This run uses the ASAP7 PDK with modified .lib files. The gates' delay, capacitance and power values were changed, so the results differ from those of the original ASAP7. The other PDK files (.lef, .gds, wire RC) are unchanged.

<file path="config.mk">
export PLATFORM = asap7
export DESIGN_NAME = mem_arbiter_flat
export DESIGN_NICKNAME = d
export VERILOG_FILES = /design/src/rtl/mem_arbiter_if.sv /design/src/rtl/mem_arbiter.sv /design/src/flat_wrapper.sv
export SDC_FILE = /design/constraint.sdc
export NUM_CORES = 1
export LEC_CHECK = 0
export ABC_AREA = 1
export BUFFER_PORTS_ARGS = -buffer_cell BUFx4_ASAP7_75t_R
export CORE_MARGIN = 1
export CORE_UTILIZATION = 33
export CORNER = TC
export CTS_CLUSTER_DIAMETER = 8
export CTS_CLUSTER_SIZE = 14
export DETAILED_ROUTE_END_ITERATION = 10
export GPL_TIMING_DRIVEN = 0
export PLACE_DENSITY = 0.8
export REMOVE_ABC_BUFFERS = 1
export SLEW_MARGIN = 0
export SYNTH_ARGS = -nofsm -noshare
export SYNTH_HDL_FRONTEND = slang
export SYNTH_SLANG_ARGS = --single-unit
export TC_NLDM_LIB_FILES = /design/modified/asap7sc7p5t_AO_RVT_TT_nldm_211120.lib /design/modified/asap7sc7p5t_INVBUF_RVT_TT_nldm_220122.lib /design/modified/asap7sc7p5t_OA_RVT_TT_nldm_211120.lib /design/modified/asap7sc7p5t_SIMPLE_RVT_TT_nldm_211120.lib /design/modified/asap7sc7p5t_SEQ_RVT_TT_nldm_220123.lib
</file>
<file path="constraint.sdc">
# times in ps, capacitances in fF
create_clock -name clk -period 255 [get_ports clk]
set_input_delay 63.75 -clock clk [delete_from_list [all_inputs] [get_ports clk]]
set_output_delay 63.75 -clock clk [all_outputs]
set_load 2 [all_outputs]
</file>
<file path="src/rtl/mem_arbiter_if.sv">
// mem_arbiter_if: core port, loader port and memory-macro side of the
// shared instruction/data memory arbiter.
interface mem_arbiter_if #(
  parameter int AW = 32,
  parameter int DW = 32
);
  logic          c_req;
  logic          c_we;
  logic [AW-1:0] c_addr;
  logic [DW-1:0] c_wdata;
  logic [DW/8-1:0] c_be;
  logic          c_gnt;
  logic          c_rvalid;
  logic [DW-1:0] c_rdata;

  logic          l_req;
  logic          l_we;
  logic [AW-1:0] l_addr;
  logic [DW-1:0] l_wdata;
  logic [DW/8-1:0] l_be;
  logic          l_gnt;
  logic          l_rvalid;
  logic [DW-1:0] l_rdata;
  logic          l_lock;

  logic          m_en;
  logic          m_we;
  logic [AW-1:0] m_addr;
  logic [DW-1:0] m_wdata;
  logic [DW/8-1:0] m_be;
  logic [DW-1:0] m_rdata;

  modport slave (
    input  c_req, c_we, c_addr, c_wdata, c_be,
    output c_gnt, c_rvalid, c_rdata,
    input  l_req, l_we, l_addr, l_wdata, l_be, l_lock,
    output l_gnt, l_rvalid, l_rdata,
    output m_en, m_we, m_addr, m_wdata, m_be,
    input  m_rdata
  );

  modport master (
    output c_req, c_we, c_addr, c_wdata, c_be,
    input  c_gnt, c_rvalid, c_rdata,
    output l_req, l_we, l_addr, l_wdata, l_be, l_lock,
    input  l_gnt, l_rvalid, l_rdata,
    input  m_en, m_we, m_addr, m_wdata, m_be,
    output m_rdata
  );
endinterface

</file>
<file path="src/rtl/mem_arbiter.sv">
// mem_arbiter: round-robin core/loader arbiter for the single-port memory,
// one transaction in flight, fixed read latency, loader lock.
module mem_arbiter #(
  parameter int AW      = 32,
  parameter int DW      = 32,
  parameter int LATENCY = 1
) (
  input  logic       clk,
  input  logic       reset_n,
  mem_arbiter_if.slave bus
);
  typedef enum logic [1:0] {IDLE, WAIT, RESP} state_t;
  typedef enum logic {CORE, LOADER} own_t;

  localparam logic [3:0] CNT_INIT = 4'(LATENCY - 2);

  generate
    if (LATENCY < 1 || LATENCY > 15) begin : g_bad_latency
      $error("mem_arbiter: LATENCY must be within 1..15");
    end
  endgenerate

  state_t state, state_n;
  own_t   owner, owner_n;
  own_t   last, last_n;
  logic [3:0] cnt, cnt_n;
  logic   we_q, we_n;
  logic   c_ok, l_ok, pick_l, grant;

  always_ff @(posedge clk or negedge reset_n) begin
    if (!reset_n) begin
      state <= IDLE;
      owner <= CORE;
      last  <= LOADER;
      cnt   <= 4'd0;
      we_q  <= 1'b0;
    end else begin
      state <= state_n;
      owner <= owner_n;
      last  <= last_n;
      cnt   <= cnt_n;
      we_q  <= we_n;
    end
  end

  // Grant is gated by reset_n so held requests cannot leak out during reset.
  always_comb begin
    c_ok   = bus.c_req & ~bus.l_lock;
    l_ok   = bus.l_req;
    pick_l = l_ok & (~c_ok | (last == CORE));
    grant  = reset_n & (state == IDLE) & (c_ok | l_ok);

    state_n = state;
    owner_n = owner;
    last_n  = last;
    cnt_n   = cnt;
    we_n    = we_q;

    bus.c_gnt    = 1'b0;
    bus.c_rvalid = 1'b0;
    bus.c_rdata  = '0;
    bus.l_gnt    = 1'b0;
    bus.l_rvalid = 1'b0;
    bus.l_rdata  = '0;
    bus.m_en     = 1'b0;
    bus.m_we     = 1'b0;
    bus.m_addr   = '0;
    bus.m_wdata  = '0;
    bus.m_be     = '0;

    unique case (state)
      IDLE: begin
        if (grant) begin
          owner_n   = pick_l ? LOADER : CORE;
          last_n    = owner_n;
          we_n      = pick_l ? bus.l_we : bus.c_we;
          bus.c_gnt = ~pick_l;
          bus.l_gnt = pick_l;
          bus.m_en  = 1'b1;
          bus.m_we  = we_n;
          bus.m_addr  = pick_l ? bus.l_addr : bus.c_addr;
          bus.m_wdata = pick_l ? bus.l_wdata : bus.c_wdata;
          bus.m_be    = pick_l ? bus.l_be : bus.c_be;
          if (LATENCY == 1) begin
            state_n = RESP;
          end else begin
            state_n = WAIT;
            cnt_n   = CNT_INIT;
          end
        end
      end
      WAIT: begin
        if (cnt == 4'd0) state_n = RESP;
        else cnt_n = cnt - 4'd1;
      end
      RESP: begin
        state_n = IDLE;
        if (owner == LOADER) begin
          bus.l_rvalid = 1'b1;
          bus.l_rdata  = we_q ? '0 : bus.m_rdata;
        end else begin
          bus.c_rvalid = 1'b1;
          bus.c_rdata  = we_q ? '0 : bus.m_rdata;
        end
      end
      default: state_n = IDLE;
    endcase
  end
endmodule

</file>
<file path="src/flat_wrapper.sv">
// flat-port wrapper written by rule: the top's interface ports become plain ports
module mem_arbiter_flat 
#(
  parameter int AW      = 32,
  parameter int DW      = 32,
  parameter int LATENCY = 1
)
  (clk, reset_n, bus_c_req, bus_c_we, bus_c_addr, bus_c_wdata, bus_c_be, bus_c_gnt, bus_c_rvalid, bus_c_rdata, bus_l_req, bus_l_we, bus_l_addr, bus_l_wdata, bus_l_be, bus_l_lock, bus_l_gnt, bus_l_rvalid, bus_l_rdata, bus_m_en, bus_m_we, bus_m_addr, bus_m_wdata, bus_m_be, bus_m_rdata);
  mem_arbiter_if #(.AW(AW), .DW(DW)) bus_i ();
  input  logic clk;
  input  logic reset_n;
  input wire logic [$bits(bus_i.c_req)-1:0] bus_c_req;
  input wire logic [$bits(bus_i.c_we)-1:0] bus_c_we;
  input wire logic [$bits(bus_i.c_addr)-1:0] bus_c_addr;
  input wire logic [$bits(bus_i.c_wdata)-1:0] bus_c_wdata;
  input wire logic [$bits(bus_i.c_be)-1:0] bus_c_be;
  output wire logic [$bits(bus_i.c_gnt)-1:0] bus_c_gnt;
  output wire logic [$bits(bus_i.c_rvalid)-1:0] bus_c_rvalid;
  output wire logic [$bits(bus_i.c_rdata)-1:0] bus_c_rdata;
  input wire logic [$bits(bus_i.l_req)-1:0] bus_l_req;
  input wire logic [$bits(bus_i.l_we)-1:0] bus_l_we;
  input wire logic [$bits(bus_i.l_addr)-1:0] bus_l_addr;
  input wire logic [$bits(bus_i.l_wdata)-1:0] bus_l_wdata;
  input wire logic [$bits(bus_i.l_be)-1:0] bus_l_be;
  input wire logic [$bits(bus_i.l_lock)-1:0] bus_l_lock;
  output wire logic [$bits(bus_i.l_gnt)-1:0] bus_l_gnt;
  output wire logic [$bits(bus_i.l_rvalid)-1:0] bus_l_rvalid;
  output wire logic [$bits(bus_i.l_rdata)-1:0] bus_l_rdata;
  output wire logic [$bits(bus_i.m_en)-1:0] bus_m_en;
  output wire logic [$bits(bus_i.m_we)-1:0] bus_m_we;
  output wire logic [$bits(bus_i.m_addr)-1:0] bus_m_addr;
  output wire logic [$bits(bus_i.m_wdata)-1:0] bus_m_wdata;
  output wire logic [$bits(bus_i.m_be)-1:0] bus_m_be;
  input wire logic [$bits(bus_i.m_rdata)-1:0] bus_m_rdata;
  assign bus_i.c_req = bus_c_req;
  assign bus_i.c_we = bus_c_we;
  assign bus_i.c_addr = bus_c_addr;
  assign bus_i.c_wdata = bus_c_wdata;
  assign bus_i.c_be = bus_c_be;
  assign bus_c_gnt = bus_i.c_gnt;
  assign bus_c_rvalid = bus_i.c_rvalid;
  assign bus_c_rdata = bus_i.c_rdata;
  assign bus_i.l_req = bus_l_req;
  assign bus_i.l_we = bus_l_we;
  assign bus_i.l_addr = bus_l_addr;
  assign bus_i.l_wdata = bus_l_wdata;
  assign bus_i.l_be = bus_l_be;
  assign bus_i.l_lock = bus_l_lock;
  assign bus_l_gnt = bus_i.l_gnt;
  assign bus_l_rvalid = bus_i.l_rvalid;
  assign bus_l_rdata = bus_i.l_rdata;
  assign bus_m_en = bus_i.m_en;
  assign bus_m_we = bus_i.m_we;
  assign bus_m_addr = bus_i.m_addr;
  assign bus_m_wdata = bus_i.m_wdata;
  assign bus_m_be = bus_i.m_be;
  assign bus_i.m_rdata = bus_m_rdata;
  mem_arbiter #(.AW(AW), .DW(DW), .LATENCY(LATENCY)) u_core (.clk(clk), .reset_n(reset_n), .bus(bus_i));
endmodule
</file>
<file path="asap7_excerpts/config.mk">
# Excerpt of asap7/config.mk
# The design's config.mk overrides what is set with ?=.
export DONT_USE_CELLS          = *x1p*_ASAP7* *xp*_ASAP7*
export DONT_USE_CELLS          += SDF* ICG*
export MIN_ROUTING_LAYER       ?= M2
export MIN_CLK_ROUTING_LAYER   ?= M4
export MAX_ROUTING_LAYER       ?= M7
</file>
<file path="asap7_excerpts/tech.lef">
# Excerpt of asap7/lef/asap7_tech_1x_201209.lef
LAYER M1
  TYPE ROUTING ;
  DIRECTION VERTICAL ;
  PITCH 0.036 ;
  WIDTH 0.018 ;
END M1
LAYER M2
  TYPE ROUTING ;
  DIRECTION HORIZONTAL ;
  WIDTH 0.018 ;
  PITCH 0.045 0.036 ;
END M2
LAYER M3
  TYPE ROUTING ;
  DIRECTION VERTICAL ;
  PITCH 0.036 ;
  WIDTH 0.018 ;
END M3
LAYER M4
  TYPE ROUTING ;
  DIRECTION HORIZONTAL ;
  PITCH 0.048 ;
  WIDTH 0.024 ;
END M4
LAYER M5
  TYPE ROUTING ;
  DIRECTION VERTICAL ;
  PITCH 0.048 ;
  WIDTH 0.024 ;
END M5
LAYER M6
  TYPE ROUTING ;
  DIRECTION HORIZONTAL ;
  PITCH 0.064 ;
  WIDTH 0.032 ;
END M6
LAYER M7
  TYPE ROUTING ;
  DIRECTION VERTICAL ;
  PITCH 0.064 ;
  WIDTH 0.032 ;
  TYPE ROUTING ;
  DIRECTION VERTICAL ;
END M7
# Excerpt of asap7/lef/asap7sc7p5t_28_R_1x_220121a.lef
SITE asap7sc7p5t
  CLASS CORE ;
  SIZE 0.054 BY 0.270 ;
END asap7sc7p5t
</file>
<file path="asap7_excerpts/setRC.tcl">
# Excerpt of asap7/setRC.tcl
# kohm/um and fF/um, for estimates until the routed wires are extracted.
set_layer_rc -layer M2 -resistance 4.62311E-02 -capacitance 1.84542E-01
set_layer_rc -layer M3 -resistance 3.63251E-02 -capacitance 1.53955E-01
set_layer_rc -layer M4 -resistance 2.03083E-02 -capacitance 1.89434E-01
set_layer_rc -layer M5 -resistance 1.93005E-02 -capacitance 1.71593E-01
set_layer_rc -layer M6 -resistance 1.18619E-02 -capacitance 1.76146E-01
set_layer_rc -layer M7 -resistance 1.25311E-02 -capacitance 1.47030E-01
set_wire_rc -signal -resistance 3.23151E-02 -capacitance 1.73323E-01
set_wire_rc -clock -resistance 5.13971E-02 -capacitance 1.44549E-01
</file>
<file path="asap7_excerpts/modified/cells.lib">
/* modified .lib: these are not the original PDK's values */
/* Excerpt of the modified library that the flow read. It holds, for a selection of cell families,
   the type with the most instances after synthesis of the first run. It also covers part of the
   worst setup path after layout of the first run. Delay tables are given for some arcs of that
   path, cut to the rows and columns near its slews and loads. Further tables are examples, with
   their first few index points only. All files have the units and conditions of the first. Other
   cells, attributes and tables are omitted. */
/* /design/modified/asap7sc7p5t_AO_RVT_TT_nldm_211120.lib (modified) */
library (asap7sc7p5t_AO_RVT_TT_nldm_211120) {
  delay_model : table_lookup;
  capacitive_load_unit (1,ff);
  leakage_power_unit : "1pW";
  time_unit : "1ps";
  voltage_unit : "1V";
  input_threshold_pct_fall : 50;
  input_threshold_pct_rise : 50;
  nom_voltage : 0.7;
  output_threshold_pct_fall : 50;
  output_threshold_pct_rise : 50;
  slew_lower_threshold_pct_fall : 10;
  slew_lower_threshold_pct_rise : 10;
  slew_upper_threshold_pct_fall : 90;
  slew_upper_threshold_pct_rise : 90;
  lu_table_template (delay_template_7x7_x1) {
    variable_1 : input_net_transition;
    variable_2 : total_output_net_capacitance;
  }
  cell (AOI21x1_ASAP7_75t_R) {
    area : 0.11664;
    leakage_power () {
      value : 102.837;
    }
    pin (Y) {
      direction : output;
      function : "(!A1 * !B) + (!A2 * !B)";
      timing () {
        related_pin : "A1";
        timing_sense : negative_unate;
        timing_type : combinational;
        cell_rise (delay_template_7x7_x1) {
          index_1 ("5, 10, 20");
          index_2 ("0.36, 0.72");
          values ( \
            "10.1977, 12.1049", \
            "11.7543, 13.6433", \
            "14.0769, 16.3509" \
          );
        }
      }
    }
    pin (A1) {
      direction : input;
      capacitance : 1.44628;
    }
    pin (A2) {
      direction : input;
      capacitance : 1.25228;
    }
    pin (B) {
      direction : input;
      capacitance : 1.47468;
    }
  }
}
/* /design/modified/asap7sc7p5t_INVBUF_RVT_TT_nldm_220122.lib (modified) */
library (asap7sc7p5t_INVBUF_RVT_TT_nldm_211120) {
  lu_table_template (delay_template_7x7_x1) {
    variable_1 : input_net_transition;
    variable_2 : total_output_net_capacitance;
  }
  power_lut_template (power_template_7x7_x1) {
    variable_1 : input_transition_time;
    variable_2 : total_output_net_capacitance;
  }
  cell (BUFx16f_ASAP7_75t_R) {
    area : 0.32076;
    pin (Y) {
      direction : output;
      function : "A";
      timing () {
        related_pin : "A";
        timing_sense : positive_unate;
        timing_type : combinational;
        cell_fall (delay_template_7x7_x1) {
          index_1 ("10, 20, 40, 80");
          index_2 ("11.52, 23.04, 46.08");
          values ( \
            "22.8011, 26.3324, 32.3417", \
            "26.5705, 30.0901, 36.1033", \
            "33.4105, 36.9854, 43.0168", \
            "43.175, 47.0045, 53.2404" \
          );
        }
      }
    }
    pin (A) {
      direction : input;
      capacitance : 2.20136;
    }
  }
  cell (BUFx2_ASAP7_75t_R) {
    area : 0.0729;
    leakage_power () {
      value : 126.876;
    }
    pin (Y) {
      direction : output;
      function : "A";
      internal_power () {
        related_pin : "A";
        rise_power (power_template_7x7_x1) {
          index_1 ("5, 10, 20");
          index_2 ("1.44, 2.88");
          values ( \
            "0.187696, 0.196672", \
            "0.18376, 0.191991", \
            "0.175566, 0.18082" \
          );
        }
      }
    }
    pin (A) {
      direction : input;
      capacitance : 0.502222;
    }
  }
  cell (BUFx3_ASAP7_75t_R) {
    area : 0.08748;
    pin (Y) {
      direction : output;
      function : "A";
      timing () {
        related_pin : "A";
        timing_sense : positive_unate;
        timing_type : combinational;
        cell_rise (delay_template_7x7_x1) {
          index_1 ("10, 20, 40");
          index_2 ("2.88, 5.76, 11.52");
          values ( \
            "19.8932, 24.1962, 32.2387", \
            "23.226, 27.5002, 35.4564", \
            "28.6304, 32.9761, 41.0326" \
          );
        }
      }
    }
    pin (A) {
      direction : input;
      capacitance : 0.591815;
    }
  }
  cell (BUFx6f_ASAP7_75t_R) {
    area : 0.1458;
    pin (Y) {
      direction : output;
      function : "A";
      timing () {
        related_pin : "A";
        timing_sense : positive_unate;
        timing_type : combinational;
        cell_fall (delay_template_7x7_x1) {
          index_1 ("5, 10, 20");
          index_2 ("2.88, 5.76, 11.52");
          values ( \
            "16.1729, 18.4664, 22.3014", \
            "18.0395, 20.3349, 24.1777", \
            "21.6856, 23.9485, 27.7916" \
          );
        }
      }
    }
    pin (A) {
      direction : input;
      capacitance : 1.1307;
    }
  }
  cell (INVx1_ASAP7_75t_R) {
    area : 0.04374;
    leakage_power () {
      value : 62.4137;
    }
    pin (Y) {
      direction : output;
      function : "!A";
      timing () {
        related_pin : "A";
        timing_sense : negative_unate;
        timing_type : combinational;
        cell_rise (delay_template_7x7_x1) {
          index_1 ("5, 10");
          index_2 ("0.72, 1.44, 2.88");
          values ( \
            "11.7422, 16.7301, 26.4783", \
            "14.7889, 19.747, 29.4319" \
          );
        }
      }
    }
    pin (A) {
      direction : input;
      capacitance : 0.570334;
    }
  }
}
/* /design/modified/asap7sc7p5t_OA_RVT_TT_nldm_211120.lib (modified) */
library (asap7sc7p5t_OA_RVT_TT_nldm_211120) {
  lu_table_template (delay_template_7x7_x1) {
    variable_1 : input_net_transition;
    variable_2 : total_output_net_capacitance;
  }
  power_lut_template (power_template_7x7_x1) {
    variable_1 : input_transition_time;
    variable_2 : total_output_net_capacitance;
  }
  cell (OA21x2_ASAP7_75t_R) {
    area : 0.10206;
    leakage_power () {
      value : 142.258;
    }
    pin (Y) {
      direction : output;
      function : "(A1 * B) + (A2 * B)";
      timing () {
        related_pin : "A1";
        timing_sense : positive_unate;
        timing_type : combinational;
        cell_fall (delay_template_7x7_x1) {
          index_1 ("10, 20");
          index_2 ("1.44, 2.88");
          values ( \
            "26.6238, 30.3092", \
            "29.2988, 32.9799" \
          );
        }
      }
      timing () {
        related_pin : "A2";
        timing_sense : positive_unate;
        timing_type : combinational;
        cell_fall (delay_template_7x7_x1) {
          index_1 ("10, 20");
          index_2 ("1.44, 2.88");
          values ( \
            "26.6196, 30.2919", \
            "29.9592, 33.6302" \
          );
        }
      }
      internal_power () {
        related_pin : "B";
        when : "(!A1 * A2)";
        rise_power (power_template_7x7_x1) {
          index_1 ("5, 10, 20");
          index_2 ("1.44, 2.88");
          values ( \
            "0.202526, 0.212313", \
            "0.198208, 0.2077", \
            "0.193329, 0.197723" \
          );
        }
      }
    }
    pin (A1) {
      direction : input;
      capacitance : 0.665621;
    }
    pin (A2) {
      direction : input;
      capacitance : 0.701869;
    }
    pin (B) {
      direction : input;
      capacitance : 0.687185;
    }
  }
}
/* /design/modified/asap7sc7p5t_SIMPLE_RVT_TT_nldm_211120.lib (modified) */
library (asap7sc7p5t_SIMPLE_RVT_TT_nldm_211120) {
  lu_table_template (delay_template_7x7_x1) {
    variable_1 : input_net_transition;
    variable_2 : total_output_net_capacitance;
  }
  power_lut_template (power_template_7x7_x1) {
    variable_1 : input_transition_time;
    variable_2 : total_output_net_capacitance;
  }
  cell (AND3x1_ASAP7_75t_R) {
    area : 0.08748;
    leakage_power () {
      value : 68.5168;
    }
    pin (Y) {
      direction : output;
      function : "(A * B * C)";
      timing () {
        related_pin : "A";
        timing_sense : positive_unate;
        timing_type : combinational;
        cell_rise (delay_template_7x7_x1) {
          index_1 ("5, 10");
          index_2 ("0.72, 1.44, 2.88");
          values ( \
            "22.3413, 26.1993, 32.7973", \
            "23.663, 27.5693, 34.0915" \
          );
        }
      }
      internal_power () {
        related_pin : "C";
        rise_power (power_template_7x7_x1) {
          index_1 ("5, 10");
          index_2 ("0.72, 1.44, 2.88");
          values ( \
            "0.157686, 0.164564, 0.171957", \
            "0.1525, 0.159064, 0.166501" \
          );
        }
      }
    }
    pin (A) {
      direction : input;
      capacitance : 0.507189;
    }
    pin (B) {
      direction : input;
      capacitance : 0.475593;
    }
    pin (C) {
      direction : input;
      capacitance : 0.474969;
    }
  }
  cell (NAND2x1_ASAP7_75t_R) {
    area : 0.08748;
    leakage_power () {
      value : 89.4108;
    }
    pin (Y) {
      direction : output;
      function : "(!A) + (!B)";
      timing () {
        related_pin : "A";
        timing_sense : negative_unate;
        timing_type : combinational;
        cell_rise (delay_template_7x7_x1) {
          index_1 ("5, 10");
          index_2 ("0.72, 1.44");
          values ( \
            "17.0184, 21.8797", \
            "19.8317, 24.8526" \
          );
        }
      }
    }
    pin (A) {
      direction : input;
      capacitance : 0.891165;
    }
    pin (B) {
      direction : input;
      capacitance : 0.891298;
    }
  }
  cell (NOR2x1_ASAP7_75t_R) {
    area : 0.08748;
    leakage_power () {
      value : 77.139;
    }
    pin (Y) {
      direction : output;
      function : "(!A * !B)";
    }
    pin (A) {
      direction : input;
      capacitance : 0.961306;
    }
    pin (B) {
      direction : input;
      capacitance : 0.976493;
    }
  }
  cell (NOR3x2_ASAP7_75t_R) {
    area : 0.2916;
    pin (Y) {
      direction : output;
      function : "(!A * !B * !C)";
      timing () {
        related_pin : "A";
        timing_sense : negative_unate;
        timing_type : combinational;
        cell_fall (delay_template_7x7_x1) {
          index_1 ("5, 10, 20");
          index_2 ("1.44, 2.88, 5.76");
          values ( \
            "10.8685, 14.0377, 20.1127", \
            "12.8705, 16.0354, 22.2631", \
            "16.4425, 20.2104, 26.2847" \
          );
        }
      }
    }
    pin (A) {
      direction : input;
      capacitance : 2.55634;
    }
    pin (B) {
      direction : input;
      capacitance : 2.49997;
    }
    pin (C) {
      direction : input;
      capacitance : 2.30619;
    }
  }
  cell (OR3x1_ASAP7_75t_R) {
    area : 0.08748;
    leakage_power () {
      value : 70.1384;
    }
    pin (Y) {
      direction : output;
      function : "(A) + (B) + (C)";
      timing () {
        related_pin : "A";
        timing_sense : positive_unate;
        timing_type : combinational;
        cell_rise (delay_template_7x7_x1) {
          index_1 ("5, 10");
          index_2 ("0.72, 1.44");
          values ( \
            "13.3047, 16.365", \
            "14.9804, 18.0349" \
          );
        }
      }
    }
    pin (A) {
      direction : input;
      capacitance : 0.520528;
    }
    pin (B) {
      direction : input;
      capacitance : 0.486695;
    }
    pin (C) {
      direction : input;
      capacitance : 0.486946;
    }
  }
  cell (TIEHIx1_ASAP7_75t_R) {
    area : 0.04374;
    leakage_power () {
      value : 0.499795;
    }
    pin (H) {
      direction : output;
      function : "1";
    }
  }
}
/* /design/modified/asap7sc7p5t_SEQ_RVT_TT_nldm_220123.lib (modified) */
library (asap7sc7p5t_SEQ_RVT_TT_nldm_220123) {
  lu_table_template (delay_template_7x7) {
    variable_1 : input_net_transition;
    variable_2 : total_output_net_capacitance;
  }
  cell (DFFASRHQNx1_ASAP7_75t_R) {
    area : 0.37908;
    leakage_power () {
      value : 282.784;
    }
    pin (QN) {
      direction : output;
      function : "IQN";
      timing () {
        related_pin : "CLK";
        timing_sense : non_unate;
        timing_type : rising_edge;
        cell_rise (delay_template_7x7) {
          index_1 ("5, 10, 20");
          index_2 ("0.72, 1.44, 2.88");
          values ( \
            "51.286, 56.4726, 65.0016", \
            "53.0107, 58.1956, 66.7304", \
            "56.3661, 61.5683, 70.0939" \
          );
        }
      }
    }
    pin (CLK) {
      direction : input;
      capacitance : 0.578624;
    }
    pin (D) {
      direction : input;
      capacitance : 0.702099;
    }
    pin (RESETN) {
      direction : input;
      capacitance : 0.924737;
    }
    pin (SETN) {
      direction : input;
      capacitance : 1.34931;
    }
    ff (IQN,IQNN) {
      clear : "!SETN";
      clocked_on : "CLK";
      next_state : "!D";
      preset : "!RESETN";
    }
  }
}
</file>
(results with the modified .lib)
---- Word-level counts from Yosys, hierarchy flattened ----
Cells that the tools add are included.
W data, S select, Z words.
storage, ports and cells
  register bits ........................... 9
  bits in latches ......................... 0
  RAM bits ................................ 0
  ROM bits ................................ 0
  memories kept ........................... 0
operators by class
  $add $sub $neg .......................... 1
  multipliers ............................. 0
  divide/modulo/power cells ............... 0
  order comparisons ....................... 0
  equal/unequal tests ..................... 4
  shifts and indexed selects .............. 0
  muxes and demuxes ....................... 31
  bitwise logic cells ..................... 11
  reductions and logical operators ........ 5
operator list
  cell                   count
  $mux W32               11
  $mux W1                14
  $mux W4                3
  $reduce_and A2 Y1      3
  $not A1 Y1             5
  $and A1 B1 Y1          4
  $logic_not A4 Y1       1
  $mux W2                2
  $ne A2 B1 Y1 const B   2
  $pmux W2 S2            1
  $sub A4 B1 Y4 const B  1
  $eq A2 B1 Y1 const B   1
  $eq A2 B2 Y1 const B   1
  $logic_not A2 Y1       1
  $or A1 B1 Y1           2

---- Logic depth before layout (Yosys ltp) ----
Gate-level depths: netlist of the first run.
  depth after elaboration ................. 8
  mapped depth ............................ 8
  depth with buffers taken out ............ 6

---- Worst setup path before layout of the first run ----
Ideal clock, no wire load.
  path type ............................... register -> output
  start ................................... register u_core.last
  end ..................................... output port bus_m_be[0]
  arrival time ............................ 219.1 ps
  required time ........................... 191.2 ps
  path slack .............................. -27.8 ps
  stages on the path, launching flop included .. 6
  path buffers ............................ 2
  cell sequence ........................... DFFASRHQNx1 OR3x1 BUFx6f BUFx3 AND3x1 OA21x2
on the way
  longest elaborated chain between the ends .. 6
ends and longest elaborated chain
  element                   line                RTL
  start: declaration        mem_arbiter.sv:25   own_t last, last_n;
  start signal: assignment  mem_arbiter.sv:40   last <= last_n;
  $not A1 Y1                mem_arbiter.sv:50   pick_l = l_ok & (~c_ok | (last == CORE));
  $or A1 B1 Y1              mem_arbiter.sv:50
  $and A1 B1 Y1             mem_arbiter.sv:50
  $mux W4                   mem_arbiter.sv:83   bus.m_be = pick_l ? bus.l_be : bus.c_be;
  $mux W4                   mem_arbiter.sv:73   if (grant) begin
  $mux W4                   mem_arbiter.sv:71   unique case (state)
  end: declaration          flat_wrapper.sv:33  output wire logic [$bits(bus_i.m_be)-1:0] bus_m_be;
No other way between the ends.

---- Worst setup path in the final report of the first run ----
  start ................................... register u_core.last
  end ..................................... output port bus_m_addr[7]
on the way
  longest elaborated chain between the ends .. 6
ends and longest elaborated chain
  element           line                RTL
  $not A1 Y1        mem_arbiter.sv:50
  $or A1 B1 Y1      mem_arbiter.sv:50
  $and A1 B1 Y1     mem_arbiter.sv:50
  $mux W32          mem_arbiter.sv:81   bus.m_addr = pick_l ? bus.l_addr : bus.c_addr;
  $mux W32          mem_arbiter.sv:73
  $mux W32          mem_arbiter.sv:71
  end: declaration  flat_wrapper.sv:31  output wire logic [$bits(bus_i.m_addr)-1:0] bus_m_addr;
No other way between the ends.

---- Cells and area after synthesis of the first run, for the excerpt's cell types ----
instances and area
  cell type                     count  area of all instances (sq um)
  OA21x2                        136    13.880
  AND3x1                        132    11.547
  BUFx2                         37     2.697
  BUFx6f                        8      1.166
  NOR2x1                        7      0.612
  INVx1                         6      0.262
  DFFASRHQNx1                   4      1.516
  BUFx3                         3      0.262
  NAND2x1                       2      0.175
  OR3x1                         2      0.175
  NOR3x2                        1      0.292
  AOI21x1                       1      0.117
  TIEHIx1                       1      0.044
  types not in the excerpt (8)  11     1.604
  total                         351    34.350

---- Slew, load and delay along the final worst setup path of the first run ----
Extracted parasitics: loads include the wires, and delays are computed at the effective capacitance, not at the whole load.
start of the path
  path type ............................... register -> output
  clock arrival at the launching flip-flop .. 35.5 ps
arcs
  cell type    arc        edges         wire delay to the input (ps)  slew at the input (ps)  load (fF)  cell delay (ps)
  DFFASRHQNx1  CLK to QN  rise to rise  0.0                           11.0                    1.74       60.2
  BUFx3        A to Y     rise to rise  0.3                           29.4                    3.41       26.5
  NOR3x2       A to Y     rise to fall  0.3                           15.2                    4.12       20.7
  BUFx16f      A to Y     fall to fall  0.3                           33.7                    12.75      30.6
  BUFx16f      A to Y     fall to fall  2.9                           16.9                    6.85       23.6
  OA21x2       A2 to Y    fall to fall  1.6                           11.0                    1.48       27.0
  OA21x2       A1 to Y    fall to fall  0.2                           12.4                    1.21       26.7
  BUFx6f       A to Y     fall to fall  0.1                           11.0                    2.39       17.9
end of the path
  arrival time ............................ 274.7 ps
  required time ........................... 191.2 ps
  path slack .............................. -83.5 ps

(results with the modified .lib)
==> metrics, run 1 <==
ANT cells 0; remaining routing DRC violations 0; cell row count 37; mapped cell area 34.35 um2; synthesis-to-layout area growth 136.8%; # IOs 313; M4 wire len 357 um; remaining antenna violation count 0; Die ar. 148.9 um2; Critical Path Fanout Max 7; skew final 1.398 ps; top cells by area, synth OA21x2 (40%), AND3x1 (34%), BUFx2 (7.9%); Synth cell types 21; crit path time final 338.5 ps; Post-Route WL ~1.9 mm; core area between 100 and 150 um2; Sink Count 4; first-pass GRT wire length 2.725 mm; fin crit share 132.7%; M3 routed WL about 860 um; Nets between 800 and 900; WL per Instance 2.501 um; RePlAce Congestion 0.5745; Total GRT Usage 14.32%; Synth Register Bits 4; Synth top area share 40.41%; Worst slew margin 79.25%; Gate Count Post-Synth between 300 and 400; DR vias/cell 6.741; share of layout cells above drive strength 1 77.52%; final std cells w/o fill roughly 770; final setup TNS -8075 ps; CTS Buffer Depth 2; Skew-Pair Late Insertion Delay 35 ps; placed standard-cell area 66.00 um2; sequential-to-total area share from yosys stat 4.414%; detailed placement HPWL 1.286 mm; count of final hold-check violations 0; Filler cells 488; Tightest Pin Transition 66.39 ps; peak supply drop 3707 uV; Top delay family on crit path buffers and inverters; unrepaired setup endpoints after global routing yes; Synth Warn # 1; fin. max-slew vios 0; crit path cell chain BUFx3 > NOR3x2 > BUFx16f > BUFx16f > OA21x2 > OA21x2 > BUFx6f; LEAKAGE 100.2 nW; Clock Tree Root BUFx2; GR Overflow Total 0; Horiz. Die Dim 12.20 um; Starting Density about 34%; Critical Path RT 191 ps; Setup crit end kind output pin; critical path data arrival time 275 ps; final core occ 80.22%; crit-path max cell delay 60 ps; H-tree depth 1; Max Clk Rate 2.954 GHz; cell total after placement 699; vias in the first global route 5035; Pre-antenna DRT Iters 2; status finished, violations left; largest net degree at the start of global routing 73; Yosys top cell by area OA21x2; CTS tree built; Vias 5177; slowest CP cell DFFASRHQNx1; Final setup viols 138; Avg Cell Area, Syn 0.09786 um2; most frequent cells in the layout BUFx4 (173), OA21x2 (136), AND3x1 (132), BUFx6f (99), BUFx4f (67); number of max-cap violations 0; DR iter-0 viols a little over 90; Design Area, Final 81.36 um2; Tightest Hold Check Type in -> async; Clk pin slew, worst setup/hold paths roughly 11 ps; power per cell area around 6200 nW/um2; Critical Path Source Type flip-flop; Worst Path Buf+Inv 4; Total Power 504.3 uW; failing checks setup timing; final hold slack 25.58 ps; Die Y 12.20 um; Routed M2 length 571 um; Crit Path Category reg -> out; total CTS buffers 3; PortBufs 312; cts hold-fix bufs 0; commonest non-fill, non-tap cell in the layout BUFx4; setup slack after layout -83.48 ps; Setup WS pre-CTS -215.8 ps
[cell type report]
| cell class | count | area, um2 | share of cell area [%] |
|---|---|---|---|
| clock buffers | 3 | 0.2187 | 0.2688 |
| inverters | 9 | 0.8748 | 1.075 |
| multi-input cells | 295 | 29.34 | 36.06 |
| flip-flops and latches | 4 | 1.516 | 1.864 |
| well taps | 74 | 2.158 | 2.652 |
| tie cells | 4 | 0.1750 | 0.2151 |
| repair buffers | 375 | 46.52 | 57.19 |
| repair inverters | 4 | 0.5540 | 0.6810 |
[final timing paths]
path / startpoint / endpoint / slack, ps / depth (start not counted)
worst max-delay path: u_core.last$_DFFE_PN1P_ / bus_m_addr[7] / -83 / 7
worst min-delay path: reset_n / u_core.owner$_DFFE_PN0P_ / 26 / 1
worst min register to register: u_core.last$_DFFE_PN1P_ / u_core.last$_DFFE_PN1P_ / 105 / 3
max in group asynchronous: reset_n / u_core.last$_DFFE_PN1P_ / 206 / 1
min in group clk: u_core.last$_DFFE_PN1P_ / u_core.last$_DFFE_PN1P_ / 105 / 3
worst max register to register: u_core.last$_DFFE_PN1P_ / u_core.we_q$_DFFE_PN0P_ / 3 / 7
[power breakdown]
group	leakage [nW]	total (mW)	internal (mW)	switching (mW)
Sequential	0.671	0.0271	0.0245	0.00264
Combinational	99.3	0.456	0.292	0.164
Clock	0.190	0.0210	0.0128	0.00817
Total	100	0.504	0.329	0.175
[sequential cells by signal, indices dropped and copies added (netlist names)]
signal / cells
u_core.last: 1
u_core.owner: 1
u_core.state: 1
u_core.we_q: 1
[Yosys cell counts, drive strengths merged]
| cell type | number |
|---|---|
| OA21 | 136 |
| AND3 | 132 |
| BUF | 50 |
| INV | 9 |
| NOR2 | 8 |
| DFFASRHQN | 4 |
| OAI21 | 3 |
| NAND2 | 2 |
| NOR3 | 2 |
| OR3 | 2 |
| AOI21 | 1 |
| OR2 | 1 |
| TIEHI | 1 |
[logic make-up after synthesis]
logic type | Yosys count | synth area share, %
AO/OA/AOI/OAI | 140 | 41.77
flip-flops | 4 | 4.414
other | 1 | 0.1273
AND/OR/NAND/NOR | 147 | 38.41
buffers and inverters | 59 | 15.28
[repair_timing]
action	in CTS	in global routing
resized for setup	270	41
cloned	19	5
setup buffers	35	11
setup endpoints to repair	141	139
pin swaps	78	41
[per-layer routing]
| metal | share of wire, % | GRT usage, % | up-vias |
|---|---|---|---|
| M7 | 0 | 0 | - |
| M6 | 0 | 0 | 0 |
| M5 | 6.8 | 5.638 | 2 |
| M4 | 19 | 11.95 | 129 |
| M3 | 45 | 27.39 | 490 |
| M2 | 30 | 25.73 | 2597 |
| M1 | - | - | 1959 |
(Power assumes the default switching activity.)
==> run 2, diff against run 1 <==
--- a/config.mk
+++ b/config.mk
@@ -6,6 +6,7 @@
 export NUM_CORES = 1
 export LEC_CHECK = 0
 export ABC_AREA = 1
+export ABC_CLOCK_PERIOD_IN_PS = 255
 export BUFFER_PORTS_ARGS = -buffer_cell BUFx4_ASAP7_75t_R
 export CORE_MARGIN = 1
 export CORE_UTILIZATION = 33
@@ -14,7 +15,7 @@
 export CTS_CLUSTER_SIZE = 14
 export DETAILED_ROUTE_END_ITERATION = 10
 export GPL_TIMING_DRIVEN = 0
-export PLACE_DENSITY = 0.8
+export PLACE_DENSITY_LB_ADDON = 0.12
 export REMOVE_ABC_BUFFERS = 1
 export SLEW_MARGIN = 0
 export SYNTH_ARGS = -nofsm -noshare
(results with the modified .lib)
==> run 2 against run 1 <==
Net effect: the run still ends with setup timing unresolved; count of clock-buffer cells in the layout unchanged; worst setup slack got worse by 22 ps; sequential share of layout area about the same; register-to-register slack better by 2 ps; cell area decreased by 0.54%; sequential cell count unchanged; first-iteration DRC count is 7.5% lower; clock skew is 0.39 ps lower; utilization down 0.43 points; clock power increased by 8%; via count rose by 0.35%; combinational power down 2%.
==> metrics, run 2 (synthesis gave the netlist of run 1 again) <==
Pre-antenna DRT Iters 3; Die Y 12.20 um; peak supply drop between 4000 and 5000 uV; Clk pin slew, worst setup/hold paths 15 ps; Final setup viols 141; Total Power around 500 uW; Horiz. Die Dim 12.20 um; total CTS buffers 3; Worst slew margin 56.58%; Total GRT Usage 14.83%; WL per Instance 2.529 um; H-tree depth 1; DR iter-0 viols 86; fin crit share 141.3%; cell total after placement 699; Setup WS pre-CTS -208.2 ps; net switching power 175.2 uW; synthesis-to-layout area growth 135.6%; sw frac 35.09%; Starting Density 33.87%; Skew-Pair Late Insertion Delay 36 ps; count of final hold-check violations 0; CTS tree built; Critical Path Fanout Max 72; largest net degree at the start of global routing 73; Clock power frac roughly 4.5%; DR vias/cell 6.782; most frequent cells in the layout BUFx4 (173), OA21x2 (136), AND3x1 (132), BUFx6f (99), BUFx4f (65); final setup TNS -11586 ps; crit path time final 360.3 ps; Sink Count 4; cts hold-fix bufs 0; cell row count 37; final hold slack 23.29 ps; Logic pwr share 89.9%; status finished, violations left; Crit Path Category in -> out; GR Overflow Total 0; core area 101.4 um2; Critical Path RT 191 ps; # IOs 313; remaining routing DRC violations 0; Clock Tree Root BUFx2; share of layout cells above drive strength 1 77.89%; Reg-to-Reg Start u_core.last$_DFFE_PN1P_; critical path data arrival time 297 ps; Tightest Pin Transition about 140 ps; final std cells w/o fill 766; number of max-cap violations 0; CTS Buffer Depth 2; RePlAce Congestion ~0.57; Vias 5195; Nets 869; failing checks setup timing; ANT cells 0; vias in the first global route between 5000 and 6000; first-pass GRT wire length 2.789 mm; commonest non-fill, non-tap cell in the layout BUFx4; Seq pwr share 5.5%; power per cell area 6168 nW/um2; worst setup path start bus_l_req; unrepaired setup endpoints after global routing yes; skew final 1.006 ps; Critical Path Source Type input port; PortBufs 312; LEAKAGE around 100 nW; fin. max-slew vios 0; Post-Route WL 1.937 mm; Max Clk Rate 2.775 GHz; Die ar. 148.9 um2; Tightest Hold Check Type in -> async; detailed placement HPWL approximately 1.3 mm; setup slack after layout -105.3 ps; remaining antenna violation count 0; Setup crit end kind output pin; internal power ~320 uW
## run 2: cell types whose count changed in the layout (fill, tap and decap cells not counted), moves of 2 or more
| cell | before | now |
|---|---|---|
| BUFx10 | 1 | 3 |
| BUFx16f | 5 | 3 |
| BUFx4f | 67 | 65 |
| NOR3x2 | 3 | 1 |
## run 2: path summary, 6_finish.rpt
check                                                to  slack [ps]  cells after the start
worst max-delay path                     bus_m_addr[27]        -105                      8
worst min-delay path            u_core.we_q$_DFFE_PN0P_          23                      1
worst max register to register  u_core.we_q$_DFFE_PN0P_           5                      7
worst min register to register  u_core.last$_DFFE_PN1P_          95                      3
max in group asynchronous       u_core.last$_DFFE_PN1P_         203                      1
min in group clk                u_core.last$_DFFE_PN1P_          95                      3
## run 2: stage by stage
stage / area, um2 / util (%)
after global routing: 80.92 / 79.79
after detailed placement: 65.87 / 64.95
after CTS: 79.04 / 77.93
final: 80.92 / 79.79
after global placement: 63.83 / 62.94
after floorplan: 29.83 / -
## run 2: what timing repair did
action / CTS / global route
gates cloned: 20 / 1
endpoints found under the setup margin: 141 / 141
gates resized for setup: 285 / 25
setup buffers: 33 / 13
pin swaps: 57 / 27
## run 2: final cells by class
class | count | area (um2)
Clock buffer | 3 | 0.2187
Fill cell | 475 | 20.50
Inverter | 9 | 1.064
Multi-Input combinational cell | 293 | 28.87
Sequential cell | 4 | 1.516
Tap cell | 74 | 2.158
Tie cell | 4 | 0.1750
Timing Repair Buffer | 372 | 45.88
Timing Repair inverter | 7 | 1.035
## run 2: per-layer routing
metal  share of wire (%)  routed length (um)  track usage, %
M2                    29                 562           26.07
M5                   9.0                 174           7.684
M4                    18                 345           11.36
M6                     0                   0               0
M7                     0                   0               0
M3                    44                 855           28.25
## run 2: power by group through the flow
stage | Clock, mW | Sequential, mW | Combinational [mW]
2_1_floorplan | 0 | 0.0386 | 0.160
3_3_place_gp | 0 | 0.0402 | 0.314
3_5_place_dp | 0 | 0.0318 | 0.338
4_1_cts | 0.0215 | 0.0271 | 0.433
5_1_grt | 0.0242 | 0.0277 | 0.461
6_report | 0.0227 | 0.0275 | 0.449
## run 2: critical path: stages
cell and delay [ps]:
BUFx12f 20, NOR2x2 29, OR2x6 40, BUFx6f 23, INVx8 13, BUFx6f 20
OA21x2 25, BUFx6f 17
